`config.mk`:
```
export PLATFORM = asap7
export DESIGN_NAME = dcm_fx_reconfig_ctrl
export DESIGN_NICKNAME = d
export VERILOG_FILES = /design/src/rtl/dcm_fx_reconfig_ctrl.sv
export SDC_FILE = /design/constraint.sdc
export NUM_CORES = 1
export LEC_CHECK = 0
export ABC_AREA = 1
export ABC_CLOCK_PERIOD_IN_PS = 550
export BUFFER_PORTS_ARGS = -buffer_cell BUFx4_ASAP7_75t_R
export CAP_MARGIN = 20
export CORE_UTILIZATION = 49
export CORNER = BC
export DETAILED_ROUTE_END_ITERATION = 12
export PLACE_DENSITY_LB_ADDON = 0.3
export SYNTH_ARGS = -nofsm -noshare
export SYNTH_HDL_FRONTEND = slang
export SYNTH_SLANG_ARGS = --single-unit
```
`constraint.sdc`:
```
# times in ps, capacitances in fF
create_clock -name dclk -period 550 [get_ports dclk]
set_input_delay 55 -clock dclk [delete_from_list [all_inputs] [get_ports dclk]]
set_output_delay 55 -clock dclk [all_outputs]
set_load 0.5 [all_outputs]
```
`src/rtl/dcm_fx_reconfig_ctrl.sv`:
```
// Sequences a run-time CLKFX M/D change on an X_DCM_ADV through its DRP:
// reset hold, DRP write, reset release, wait for LOCKED, report DONE or ERR.
// Build option DCM_FX_READBACK_EN adds a DRP read-back check of the written word.
// The DCM DO pin is named drp_do because "do" is a reserved word.
module dcm_fx_reconfig_ctrl #(
  parameter logic [6:0]  FX_DRP_ADDR  = 7'h50,
  parameter int unsigned RST_CYCLES   = 3,
  parameter int unsigned DRDY_TIMEOUT = 64,
  parameter int unsigned LOCK_TIMEOUT = 65535
) (
  input  logic        dclk,
  input  logic        rst,
  input  logic        req,
  input  logic [5:0]  req_m,
  input  logic [5:0]  req_d,
  output logic        busy,
  output logic        done,
  output logic        err,
  output logic [1:0]  err_code,
  output logic        dcm_rst,
  output logic [6:0]  daddr,
  output logic        den,
  output logic        dwe,
  output logic [15:0] di,
  input  logic [15:0] drp_do,
  input  logic        drdy,
  input  logic        locked
);

  localparam int unsigned MAX_A   = (RST_CYCLES > DRDY_TIMEOUT) ? RST_CYCLES : DRDY_TIMEOUT;
  localparam int unsigned CNT_MAX = (MAX_A > LOCK_TIMEOUT) ? MAX_A : LOCK_TIMEOUT;
  localparam int          CW      = $clog2(CNT_MAX + 1);

  localparam logic [CW-1:0] RST_LAST  = CW'(RST_CYCLES - 1);
  localparam logic [CW-1:0] DRDY_LAST = CW'(DRDY_TIMEOUT - 1);
  localparam logic [CW-1:0] LOCK_LAST = CW'(LOCK_TIMEOUT - 1);

  typedef enum logic [3:0] {
    S_IDLE,
    S_CHECK,
    S_RST_HOLD,
    S_DRP_WR,
    S_WAIT_WR,
`ifdef DCM_FX_READBACK_EN
    S_DRP_RD,
    S_WAIT_RD,
`endif
    S_RELEASE,
    S_WAIT_LOCK,
    S_FINISH,
    S_FAIL
  } state_t;

  state_t        state;
  logic [CW-1:0] cnt;
  logic [5:0]    m_q;
  logic [5:0]    d_q;
  logic          md_ok;

  // Range check runs on the latched request so it never sees the raw pins.
  assign md_ok = (m_q >= 6'd2) && (m_q <= 6'd32) && (d_q >= 6'd1) && (d_q <= 6'd32);

`ifndef DCM_FX_READBACK_EN
  logic unused_do;
  assign unused_do = ^drp_do;
`endif

  always_ff @(posedge dclk) begin
    // NOTE: reset is synchronous and active-high, so it lives inside the clocked
    // block; every state element uses <= so all of them update from the same edge.
    if (rst) begin
      state    <= S_IDLE;
      cnt      <= '0;
      m_q      <= '0;
      d_q      <= '0;
      busy     <= 1'b0;
      done     <= 1'b0;
      err      <= 1'b0;
      err_code <= 2'b00;
      dcm_rst  <= 1'b0;
      daddr    <= '0;
      den      <= 1'b0;
      dwe      <= 1'b0;
      di       <= '0;
    end else begin
      done <= 1'b0;
      err  <= 1'b0;
      unique case (state)
        S_IDLE: begin
          if (req) begin
            m_q      <= req_m;
            d_q      <= req_d;
            busy     <= 1'b1;
            err_code <= 2'b00;
            state    <= S_CHECK;
          end
        end
        S_CHECK: begin
          if (md_ok) begin
            dcm_rst <= 1'b1;
            cnt     <= '0;
            state   <= S_RST_HOLD;
          end else begin
            err      <= 1'b1;
            err_code <= 2'b01;
            state    <= S_FAIL;
          end
        end
        S_RST_HOLD: begin
          if (cnt == RST_LAST) begin
            den   <= 1'b1;
            dwe   <= 1'b1;
            daddr <= FX_DRP_ADDR;
            di    <= {2'b00, m_q - 6'd1, 2'b00, d_q - 6'd1};
            state <= S_DRP_WR;
          end else begin
            cnt <= cnt + 1'b1;
          end
        end
        S_DRP_WR: begin
          den   <= 1'b0;
          dwe   <= 1'b0;
          cnt   <= '0;
          state <= S_WAIT_WR;
        end
        S_WAIT_WR: begin
          // DRDY on the last allowed cycle still wins over the timeout.
          if (drdy) begin
`ifdef DCM_FX_READBACK_EN
            den   <= 1'b1;
            state <= S_DRP_RD;
`else
            dcm_rst <= 1'b0;
            state   <= S_RELEASE;
`endif
          end else if (cnt == DRDY_LAST) begin
            err      <= 1'b1;
            err_code <= 2'b10;
            dcm_rst  <= 1'b0;
            state    <= S_FAIL;
          end else begin
            cnt <= cnt + 1'b1;
          end
        end
`ifdef DCM_FX_READBACK_EN
        S_DRP_RD: begin
          den   <= 1'b0;
          cnt   <= '0;
          state <= S_WAIT_RD;
        end
        S_WAIT_RD: begin
          if (drdy) begin
            dcm_rst <= 1'b0;
            if (drp_do == di) begin
              state <= S_RELEASE;
            end else begin
              err      <= 1'b1;
              err_code <= 2'b01;
              state    <= S_FAIL;
            end
          end else if (cnt == DRDY_LAST) begin
            err      <= 1'b1;
            err_code <= 2'b10;
            dcm_rst  <= 1'b0;
            state    <= S_FAIL;
          end else begin
            cnt <= cnt + 1'b1;
          end
        end
`endif
        S_RELEASE: begin
          cnt   <= '0;
          state <= S_WAIT_LOCK;
        end
        S_WAIT_LOCK: begin
          if (locked) begin
            done  <= 1'b1;
            state <= S_FINISH;
          end else if (cnt == LOCK_LAST) begin
            err      <= 1'b1;
            err_code <= 2'b11;
            state    <= S_FAIL;
          end else begin
            cnt <= cnt + 1'b1;
          end
        end
        S_FINISH, S_FAIL: begin
          busy  <= 1'b0;
          state <= S_IDLE;
        end
        default: state <= S_IDLE;
      endcase
    end
  end

endmodule

```
==> results.py, run 1 <==
metrics = {
    "outcome": {
        "status": "finished clean",
    },
    "timing": {
        "finalSetupTns_ps": 0,
        "slew-limit-headroom": 0.4559,
        "setup_viol": 0,
        "rsz0062_at_grt": "false",
        "hold_viol": 0,
        "worst_slew_pin_slew_ps": 174.1,
        "period_needed_ps": 285.6,
        "skew_ps": 6.116,
        "slew_viol_final": 0,
        "fin_crit_sh": 0.5193,
        "fmax_mhz": 3501,
    },
    "setup_path": {
        "required_ps": 592,
        "endpoint_kind": "register",
        "worstRegToRegCells": 7,
        "cp-startpoint": "d_q[0]$_SDFFE_PP0P_",
        "cp_max_fo": 18,
        "rrSetupSlack_ps": 264,
        "critPathKind": "reg2reg",
        "rr_endpoint": "cnt[4]$_SDFFE_PP0P_",
        "crit_arrival_ps": 327,
        "rr_startpoint": "d_q[0]$_SDFFE_PP0P_",
        "critPathLaunchType": "register",
    },
    "synth": {
        "yosysUniqueCellTypes": 33,
        "mappedNetlistArea_sq_um": 52.14,
        "postSynthCellCount": 425,
        "yosysTopAreaCellShare": 0.2908,
        "avgSynthCellArea_sq_um": 0.1227,
        "synth-seq-area-share": 0.2908,
        "synthTopCellsByArea": "DFFHQNx1, OA21x2, NOR2x1",
        "yosys.area.top_type": "DFFHQNx1",
        "ys_warn_count": 1,
        "yosys_register_bits": 52,
    },
    "detailed_routing": {
        "vias_per_cell": 6.391,
        "drt_first_pass_iters": 4,
        "route.m4.wl_um": 69,
        "wl_m3_um": 412,
        "routed_wl_um": 880,
        "num_vias": 3368,
        "wl_m2_um": 366,
        "drc_errors": 0,
        "antenna_left": 0,
        "drtIter0Drc": 67,
        "wire_per_inst_um": 1.670,
    },
    "final_layout": {
        "multi_input_area_sq_um": 31.20,
        "drive_above_1_share": 0.3113,
        "regArea_sq_um": 15.16,
        "antenna_cells": 0,
        "finalNetCount": 485,
        "final_util": 0.5589,
        "syn2layout_area_growth_pct": 9.871,
        "nFillCells": 566,
    },
    "clock_network": {
        "clkSinkCount": 52,
        "path_clk_slew_ps": 42,
        "numCtsBuffers": 5,
        "cts_tree": "done",
        "cts_setup_buffers": 0,
        "clk_latency_ps": 46,
        "hold_buffers": 0,
        "cts-root-buf": "BUFx2",
        "cts-resized-gates": 0,
        "clockBufferDepth": 2,
        "h-tree-depth": 2,
    },
    "grt": {
        "use_m2": 0.1761,
        "grt_remaining_overflow": 0,
        "m4_usage": 0.01772,
        "grtUsageTotal": 0.07325,
        "grt_pass1_wl_um": 1453,
        "grt_max_degree": 33,
        "top_usage_layer": "M2",
        "gr-usage-m3": 0.1427,
        "grt_pass1_vias": 3220,
    },
    "die": {
        "initial_utilization": 0.5087,
        "die_height_um": 12.32,
        "die-area_sq_um": 151.7,
        "io_pins": 64,
        "fp.coreArea_sq_um": 102.5,
        "rows": 37,
        "die_w_um": 12.32,
    },
    "hold_path": {
        "min_path_type": "in2reg",
        "hp-start": "req_m[2]",
        "whs_endpoint": "m_q[2]$_SDFFE_PP0P_",
        "whs_path_depth": 2,
    },
    "power_and_ir_drop": {
        "powerDensity_nw_per_um2": 11310,
        "vdd_drop_max_v": 0.004455,
        "p_leak_nw": 36.44,
    },
    "placed_design": {
        "place_hpwl_um": 656.7,
        "gp_congestion": 0.5038,
        "port-buffer-count": 38,
    },
    "job": {
        "maxCapViolCount": 0,
    },
}
## final cells by class
type / instances / share of cell area
clock buffers: 6 / 0.01400
tie cells: 9 / 0.006872
multi-input cells: 276 / 0.5447
flip-flops and latches: 52 / 0.2647
repair buffers: 38 / 0.06770
inverters: 70 / 0.05650
clock inverters: 2 / 0.007890
well taps: 74 / 0.03767
## metrics by stage
stage	area (sq um)	hold WS (ps)	instances	setup WS (ps)	total power, mW
after floorplan	52.49	37.79	433	336.2	0.5487
after detailed placement	56.03	39.74	519	268.0	0.5589
after global placement	56.03	39.48	519	272.4	0.5566
final	57.28	24.20	527	264.4	0.6480
after global routing	57.28	21.57	527	256.0	0.6715
after CTS	57.28	23.84	527	267.6	0.6511
## worst max-delay path, cell delays in order, from the launching register on
cell	delay (ps)
DFFHQNx1	57
AND4x1	33
NAND2x1	13
XOR2x2	23
OAI21x1	62
INVx3	52
OAI21x1	23
AOI21x1	11
## flip-flops by register name, summed over array words and instances, names as in the netlist
| name | count |
|---|---|
| busy | 1 |
| cnt | 16 |
| d_q | 6 |
| daddr | 1 |
| dcm_rst | 1 |
| di | 12 |
| done | 1 |
| dwe | 1 |
| err | 1 |
| err_code | 2 |
| m_q | 6 |
| state | 4 |
## where the power goes
group / total [mW] / switching, mW / internal (mW)
clock network: 0.0958 / 0.0544 / 0.0413
registers: 0.213 / 0.0280 / 0.185
logic: 0.339 / 0.203 / 0.136
total: 0.648 / 0.285 / 0.363
## synth_stat cells
cell	n
OA21x2	43
INVx1	63
OAI21x1	23
AOI21x1	25
NOR2x1	44
AND3x1	13
XOR2x2	12
BUFx6f	2
OAI22x1	1
AOI211x1	1
AO21x1	5
NOR3x1	7
INVx4	1
BUFx12f	2
INVx2	3
NOR2x2	3
XNOR2x2	5
DFFHQNx1	52
OR4x1	2
NAND2x2	5
TIELOx1	1
AO22x1	1
BUFx3	2
NAND2x1	40
AND2x2	8
INVx3	3
NAND3x1	23
OA211x2	9
AND4x1	3
BUFx5	1
NOR3x2	2
BUFx2	19
NAND3x2	1
## layout by cell type (no fill, tap or decap), types with 2 or more instances in the layout
cell type,Yosys,layout
INVx1,63,63
DFFHQNx1,52,52
NOR2x1,44,44
OA21x2,43,43
NAND2x1,40,40
BUFx4,0,38
AOI21x1,25,25
OAI21x1,23,23
NAND3x1,23,23
AND3x1,13,13
XOR2x2,12,12
OA211x2,9,9
TIELOx1,1,9
AND2x2,8,8
NOR3x1,7,7
AO21x1,5,5
NAND2x2,5,5
XNOR2x2,5,5
BUFx2,19,5
AND4x1,3,3
INVx3,3,3
NOR2x2,3,3
INVx2,3,3
NOR3x2,2,2
OR4x1,2,2
## per-layer routing
layer,vias up,part of all wire
M3,141,0.47
M2,1798,0.42
M7,-,0
M4,34,0.078
M6,0,0
M5,0,0.035
M1,1395,-
## worst max path at each step
stage	slack, ps	endpoint	depth (start not counted)
after floorplan	336	cnt[15]$_SDFFE_PP0P_	9
after global placement	272	cnt[7]$_SDFFE_PP0P_	7
after detailed placement	268	cnt[4]$_SDFFE_PP0P_	7
after CTS	268	cnt[4]$_SDFFE_PP0P_	7
after global routing	256	cnt[4]$_SDFFE_PP0P_	7
final	264	cnt[4]$_SDFFE_PP0P_	7
## kinds of logic (layout without fill, tap and decap cells)
| logic type | count (synthesis) | count (layout) | synth area share |
|---|---|---|---|
| simple gates | 151 | 151 | 0.3174 |
| compound gates | 108 | 108 | 0.2287 |
| buf+inv | 96 | 116 | 0.1099 |
| flops | 52 | 52 | 0.2908 |
| xor+xnor | 17 | 17 | 0.05229 |
| other cells | 1 | 9 | 0.0008389 |
Power figures use the tool's default switching activity.
==> run 2: changes to the inputs <==
- ABC_AREA: 1 -> 0
- ABC_CLOCK_PERIOD_IN_PS: 550 -> 230
- clock period: 550 -> 230 ps (I/O delays scaled with it)
==> results.py, run 2 <==
metrics = {
    "power_and_ir_drop": {
        "powerDensity_nw_per_um2": 28970,
        "power_mw": 1.626,
        "p_leak_nw": 39.63,
        "vdd_drop_max_v": 0.009789,
    },
    "timing": {
        "slew-limit-headroom": 0.7905,
        "fmax_mhz": 4444,
        "period_needed_ps": 225.0,
        "finalSetupTns_ps": 0,
        "setup_viol": 0,
        "rsz0062_at_grt": "false",
        "hold_viol": 0,
        "skew_ps": 4.861,
        "fin_crit_sh": 0.9784,
        "slew_viol_final": 0,
        "worst_slew_pin_slew_ps": 67.04,
    },
    "detailed_routing": {
        "drc_errors": 0,
        "wl_m3_um": 436,
        "vias_per_cell": 6.973,
        "dr.max_layer_used": "M5",
        "drtIter0Drc": 140,
        "wl_m2_um": 370,
        "drt_first_pass_iters": 3,
        "wire_per_inst_um": 1.746,
        "routed_wl_um": 920,
        "antenna_left": 0,
        "route.m4.wl_um": 81,
        "num_vias": 3675,
    },
    "placed_design": {
        "gp_congestion": 0.5677,
        "dpl.cell_count": 506,
        "port-buffer-count": 38,
        "place_hpwl_um": 692.3,
    },
    "die": {
        "fp.coreArea_sq_um": 91.34,
        "rows": 35,
        "die_height_um": 11.71,
        "io_pins": 64,
        "die_w_um": 11.71,
        "die-area_sq_um": 137.1,
        "initial_utilization": 0.5057,
    },
    "synth": {
        "ys_warn_count": 1,
        "yosys-top-cells-count": "DFFHQNx1, INVx1, NAND2x1, OA211x2, BUFx2",
        "synth-seq-area-share": 0.3283,
        "yosys.area.top_type": "DFFHQNx1",
        "synth_fa_ha_area_frac": 0,
        "yosysTopAreaCellShare": 0.3283,
        "synth-xor-area-share": 0.02778,
        "synthTopCellsByArea": "DFFHQNx1, OA211x2, NAND2x1",
        "postSynthCellCount": 378,
        "synth_flop_cell": "DFFHQNx1",
        "avgSynthCellArea_sq_um": 0.1222,
        "synthArstFlopShare": 0,
        "yosys_register_bits": 52,
        "yosysUniqueCellTypes": 39,
        "synth_most_common_cell": "DFFHQNx1",
        "synth_comb_area_leader": "simple AND/OR/NAND/NOR gates",
        "synthSimpleGateAreaFrac": 0.2986,
        "synth_compound_area_frac": 0.2396,
        "mappedNetlistArea_sq_um": 46.19,
    },
    "grt": {
        "grt_remaining_overflow": 0,
        "grtUsageTotal": 0.08290,
        "grt_pass1_vias": 3393,
        "grt_pass1_wl_um": 1520,
        "grt_max_degree": 27,
    },
    "outcome": {
        "status": "finished clean",
    },
    "clock_network": {
        "path_clk_slew_ps": 36,
        "clkSinkCount": 52,
        "cts-root-buf": "BUFx2",
        "clk_latency_ps": 44,
        "clockBufferDepth": 2,
        "numCtsBuffers": 5,
        "cts_tree": "done",
        "h-tree-depth": 2,
    },
    "final_layout": {
        "top_regs": "cnt: 16 flops, di: 12 flops",
        "final_util": 0.6145,
        "regArea_sq_um": 15.24,
        "nFillCells": 522,
        "drive_above_1_share": 0.4267,
        "layout_common_cells": "DFFHQNx1, INVx1, BUFx3",
        "multi_input_area_sq_um": 26.27,
        "antenna_cells": 0,
        "layout_commonest_cell": "DFFHQNx1",
        "largest_register_ff_count": 16,
        "syn2layout_area_growth_pct": 21.53,
        "top_register": "cnt",
        "fin_cells": 527,
        "finalNetCount": 489,
    },
    "setup_path": {
        "critPathLaunchType": "register",
        "rrSetupSlack_ps": 5,
        "crit_family": "simple AND/OR/NAND/NOR gates",
        "slowest_delay_ps": 52,
        "cp.buffers_inverters": 0,
        "cp_max_fo": 4,
        "cp_slowest_cell": "DFFHQNx2",
        "crit_arrival_ps": 260,
        "required_ps": 265,
        "endpoint_kind": "register",
        "critPathKind": "reg2reg",
        "worst_path_most_repeated_cell": "OA211x2",
        "path_cells": "OR4x2 > OR5x1 > OA211x2 > OR4x1 > NAND2x1 > OA211x2",
    },
    "hold_path": {
        "min_path_type": "in2reg",
    },
    "job": {
        "maxCapViolCount": 0,
    },
}
==> run 2: worst reg2reg max path, delay by kind of cell (launching register included) <==
family           cells  stage delay, ps
AND/OR/NAND/NOR      4             120
flip-flops           1              52
AO/OA/AOI/OAI        2              45
==> run 2: through the flow <==
step           area (sq um)  hold slack (ps)  setup WS (ps)
2_1_floorplan         46.58            22.46         0.1290
3_3_place_gp          53.98            36.41        -0.3851
6_report              56.13            3.179          4.966
4_1_cts               55.19           0.9374          3.660
5_1_grt               56.13           0.4453         0.5699
3_5_place_dp          53.98            36.72         -2.362
==> run 2: path summary, 6_finish.rpt <==
kind                                       startpoint               endpoint  cells after the start
worst max-delay path              cnt[4]$_SDFFE_PP0P_  state[1]$_SDFFE_PP0P_                      6
worst min-delay path                         req_d[2]    d_q[2]$_SDFFE_PP0P_                      2
worst max register to register    cnt[4]$_SDFFE_PP0P_  state[1]$_SDFFE_PP0P_                      6
worst min register to register  daddr[4]$_SDFFE_PP0P_  daddr[4]$_SDFFE_PP0P_                      1
==> run 2: kinds of logic after synthesis <==
kind of cell,Yosys count
simple gates,143
buf+inv,80
flops,52
compound gates,94
xor+xnor,8
other cells,1
==> run 2: cell type report <==
class,count,share of cell area
sequential,52,0.2714
clock buffer,7,0.01558
clock inverter,1,0.001818
tie,9,0.007013
multi-input combinational,245,0.4681
inverter,45,0.03506
timing repair buffer,98,0.1647
tap,70,0.03636
==> run 2: metal layers <==
metal,up-vias,track usage
M1,1466,-
M2,1969,0.1994
M3,207,0.1595
M4,33,0.02175
M5,0,0.02313
M6,0,0
M7,-,0
==> run 2: where the power goes <==
part | internal (mW) | switching, mW
clock network | 0.0978 | 0.118
logic | 0.454 | 0.475
registers | 0.441 | 0.0411
total | 0.993 | 0.634
==> run 2: repair_timing <==
item	CTS	global route
endpoints found under the setup margin	6	3
setup buffers	1	0
resized for setup	1	2
hold buffers	1	11
pin swaps	0	3
endpoints found under the hold margin	1	11
cloned	0	0
==> run 3: changes to the inputs <==
- ABC_AREA: 0 -> 1
- ABC_CLOCK_PERIOD_IN_PS: 230 -> 250
- clock period: 230 -> 250 ps (I/O delays scaled with it)
==> results.py, run 3 (synthesis results as in run 1) <==
metrics = {
    "outcome": {
        "status": "finished clean",
    },
    "final_layout": {
        "top_regs": "cnt: 16 flops, di: 12 flops",
        "fin_area_sq_um": 59.11,
        "largest_register_ff_count": 16,
        "top_register": "cnt",
        "finalNetCount": 506,
        "drive_above_1_share": 0.3418,
        "antenna_cells": 0,
        "layout_common_cells": "INVx1, DFFHQNx1, NOR2x1",
        "layout_commonest_cell": "INVx1",
        "syn2layout_area_growth_pct": 13.37,
    },
    "placed_design": {
        "gp_congestion": 0.4991,
        "place_hpwl_um": 671.6,
        "dpl-instance-area_sq_um": 56.61,
        "port-buffer-count": 38,
    },
    "setup_path": {
        "endpoint_kind": "register",
        "path_cells": "INVx3 > NAND2x2 > NOR3x1 > NOR2x2 > NAND2x2 > NOR2x2 > NAND3x2 > OAI21x1 > AOI21x1",
        "cp-startpoint": "state[2]$_SDFFE_PP0P_",
        "rrSetupSlack_ps": 14,
        "cp_slowest_cell": "DFFHQNx1",
        "crit_arrival_ps": 268,
        "critPathKind": "reg2reg",
        "cp_max_fo": 16,
        "cp-endpoint": "cnt[11]$_SDFFE_PP0P_",
        "slowest_delay_ps": 61,
        "required_ps": 282,
        "worstRegToRegCells": 9,
        "critPathLaunchType": "register",
        "rr_startpoint": "state[2]$_SDFFE_PP0P_",
        "rr_endpoint": "cnt[11]$_SDFFE_PP0P_",
    },
    "die": {
        "rows": 37,
        "die_w_um": 12.32,
        "fp.coreArea_sq_um": 102.5,
        "io_pins": 64,
        "die-area_sq_um": 151.7,
        "initial_utilization": 0.5087,
        "die_height_um": 12.32,
    },
    "detailed_routing": {
        "drtIter0Drc": 69,
        "routed_wl_um": 897,
        "antenna_left": 0,
        "drc_errors": 0,
        "num_vias": 3436,
        "wire_per_inst_um": 1.637,
        "drt_first_pass_iters": 3,
        "vias_per_cell": 6.270,
    },
    "grt": {
        "grt_max_degree": 33,
        "grt_pass1_vias": 3274,
        "grtUsageTotal": 0.07468,
        "grt_remaining_overflow": 0,
        "grt_pass1_wl_um": 1474,
    },
    "timing": {
        "finalSetupTns_ps": 0,
        "fin_crit_sh": 0.9422,
        "rsz0062_at_grt": "false",
        "holdWs_ps": 3.529,
        "worst_slew_pin_slew_ps": 79.02,
        "period_needed_ps": 235.5,
        "slew_viol_final": 0,
        "fmax_mhz": 4246,
        "skew_ps": 6.303,
        "slew-limit-headroom": 0.7531,
        "setup_viol": 0,
        "hold_viol": 0,
    },
    "clock_network": {
        "cts-root-buf": "BUFx2",
        "numCtsBuffers": 5,
        "clkSinkCount": 52,
        "clk_latency_ps": 47,
        "cts-resized-gates": 0,
        "h-tree-depth": 2,
        "cts_tree": "done",
        "path_clk_slew_ps": 41,
        "clockBufferDepth": 2,
    },
    "hold_path": {
        "min_path_type": "in2reg",
    },
    "power_and_ir_drop": {
        "vdd_drop_max_v": 0.009506,
        "p_leak_nw": 38.06,
        "powerDensity_nw_per_um2": 24870,
    },
    "job": {
        "maxCapViolCount": 0,
    },
}
-- run 3: cell count changes in the layout (fill, tap and decap cells not counted), sizes merged, moves of 15 or more --
cell | before | now
OR2 | 15 | 0
NOR2 | 18 | 47
BUF | 105 | 65
INV | 46 | 71
AO21 | 23 | 5
OA21 | 10 | 43
OA211 | 31 | 9
OAI21 | 7 | 23
NAND3 | 2 | 24
OR3 | 15 | 0
AOI21 | 8 | 25
-- run 3: final cells by class --
cell class / count / area (sq um)
Sequential cell: 52 / 15.16
Inverter: 70 / 3.237
Tap cell: 74 / 2.158
Fill cell: 586 / 43.39
Clock inverter: 2 / 0.4374
Tie cell: 9 / 0.3937
Timing Repair Buffer: 59 / 5.715
Multi-Input combinational cell: 276 / 31.20
Clock buffer: 6 / 0.8019
-- run 3: power by group --
| part | internal (mW) | switching (mW) | total [mW] | leakage (nW) |
|---|---|---|---|---|
| sequential | 0.407 | 0.0593 | 0.466 | 8.52 |
| combinational | 0.335 | 0.458 | 0.793 | 28.7 |
| clock | 0.0903 | 0.120 | 0.211 | 0.866 |
| total | 0.833 | 0.638 | 1.47 | 38.1 |
-- run 3: per-layer routing --
metal	up-vias	GRT usage	part of all wire	wire, um
M4	31	0.01957	0.079	71
M7	-	0	0	0
M1	1438	-	-	-
M3	138	0.1523	0.49	441
M6	0	0	0	0
M2	1829	0.1725	0.39	354
M5	0	0.01804	0.032	29
-- run 3: critical path: cells and delay by family, from the launching register on --
family,cells,cell delay [ps]
AOI/OAI and AO/OA,2,24
DFF,1,61
buffers and inverters,1,16
and+or+nand+nor,6,116
-- run 3: how the worst min path moves through the flow --
stage,depth (start not counted),end,start,slack [ps]
6_report,2,cnt[0]$_SDFFE_PP0P_,rst,4
3_5_place_dp,1,m_q[4]$_SDFFE_PP0P_,m_q[4]$_SDFFE_PP0P_,40
2_1_floorplan,1,done$_SDFF_PP0_,locked,25
4_1_cts,2,m_q[1]$_SDFFE_PP0P_,req_m[1],0.1
3_3_place_gp,1,m_q[4]$_SDFFE_PP0P_,m_q[4]$_SDFFE_PP0P_,39
5_1_grt,2,d_q[1]$_SDFFE_PP0P_,req_d[1],0.2
-- run 3: timing repair --
action                                  4_1_cts  5_1_grt
hold buffers                                  8        4
endpoints found under the setup margin        0        1
setup buffers                                 0        3
endpoints found under the hold margin         8        4
-- run 3: metrics by stage --
stage / std cells / utilization / setup WS (ps) / total power [mW]
after floorplan: 433 / - / 36.18 / 1.207
after global placement: 525 / 0.5523 / 20.06 / 1.233
after detailed placement: 525 / 0.5523 / 17.65 / 1.240
after CTS: 541 / 0.5701 / 8.513 / 1.444
after global routing: 548 / 0.5767 / 6.318 / 1.524
final: 548 / 0.5767 / 14.46 / 1.470
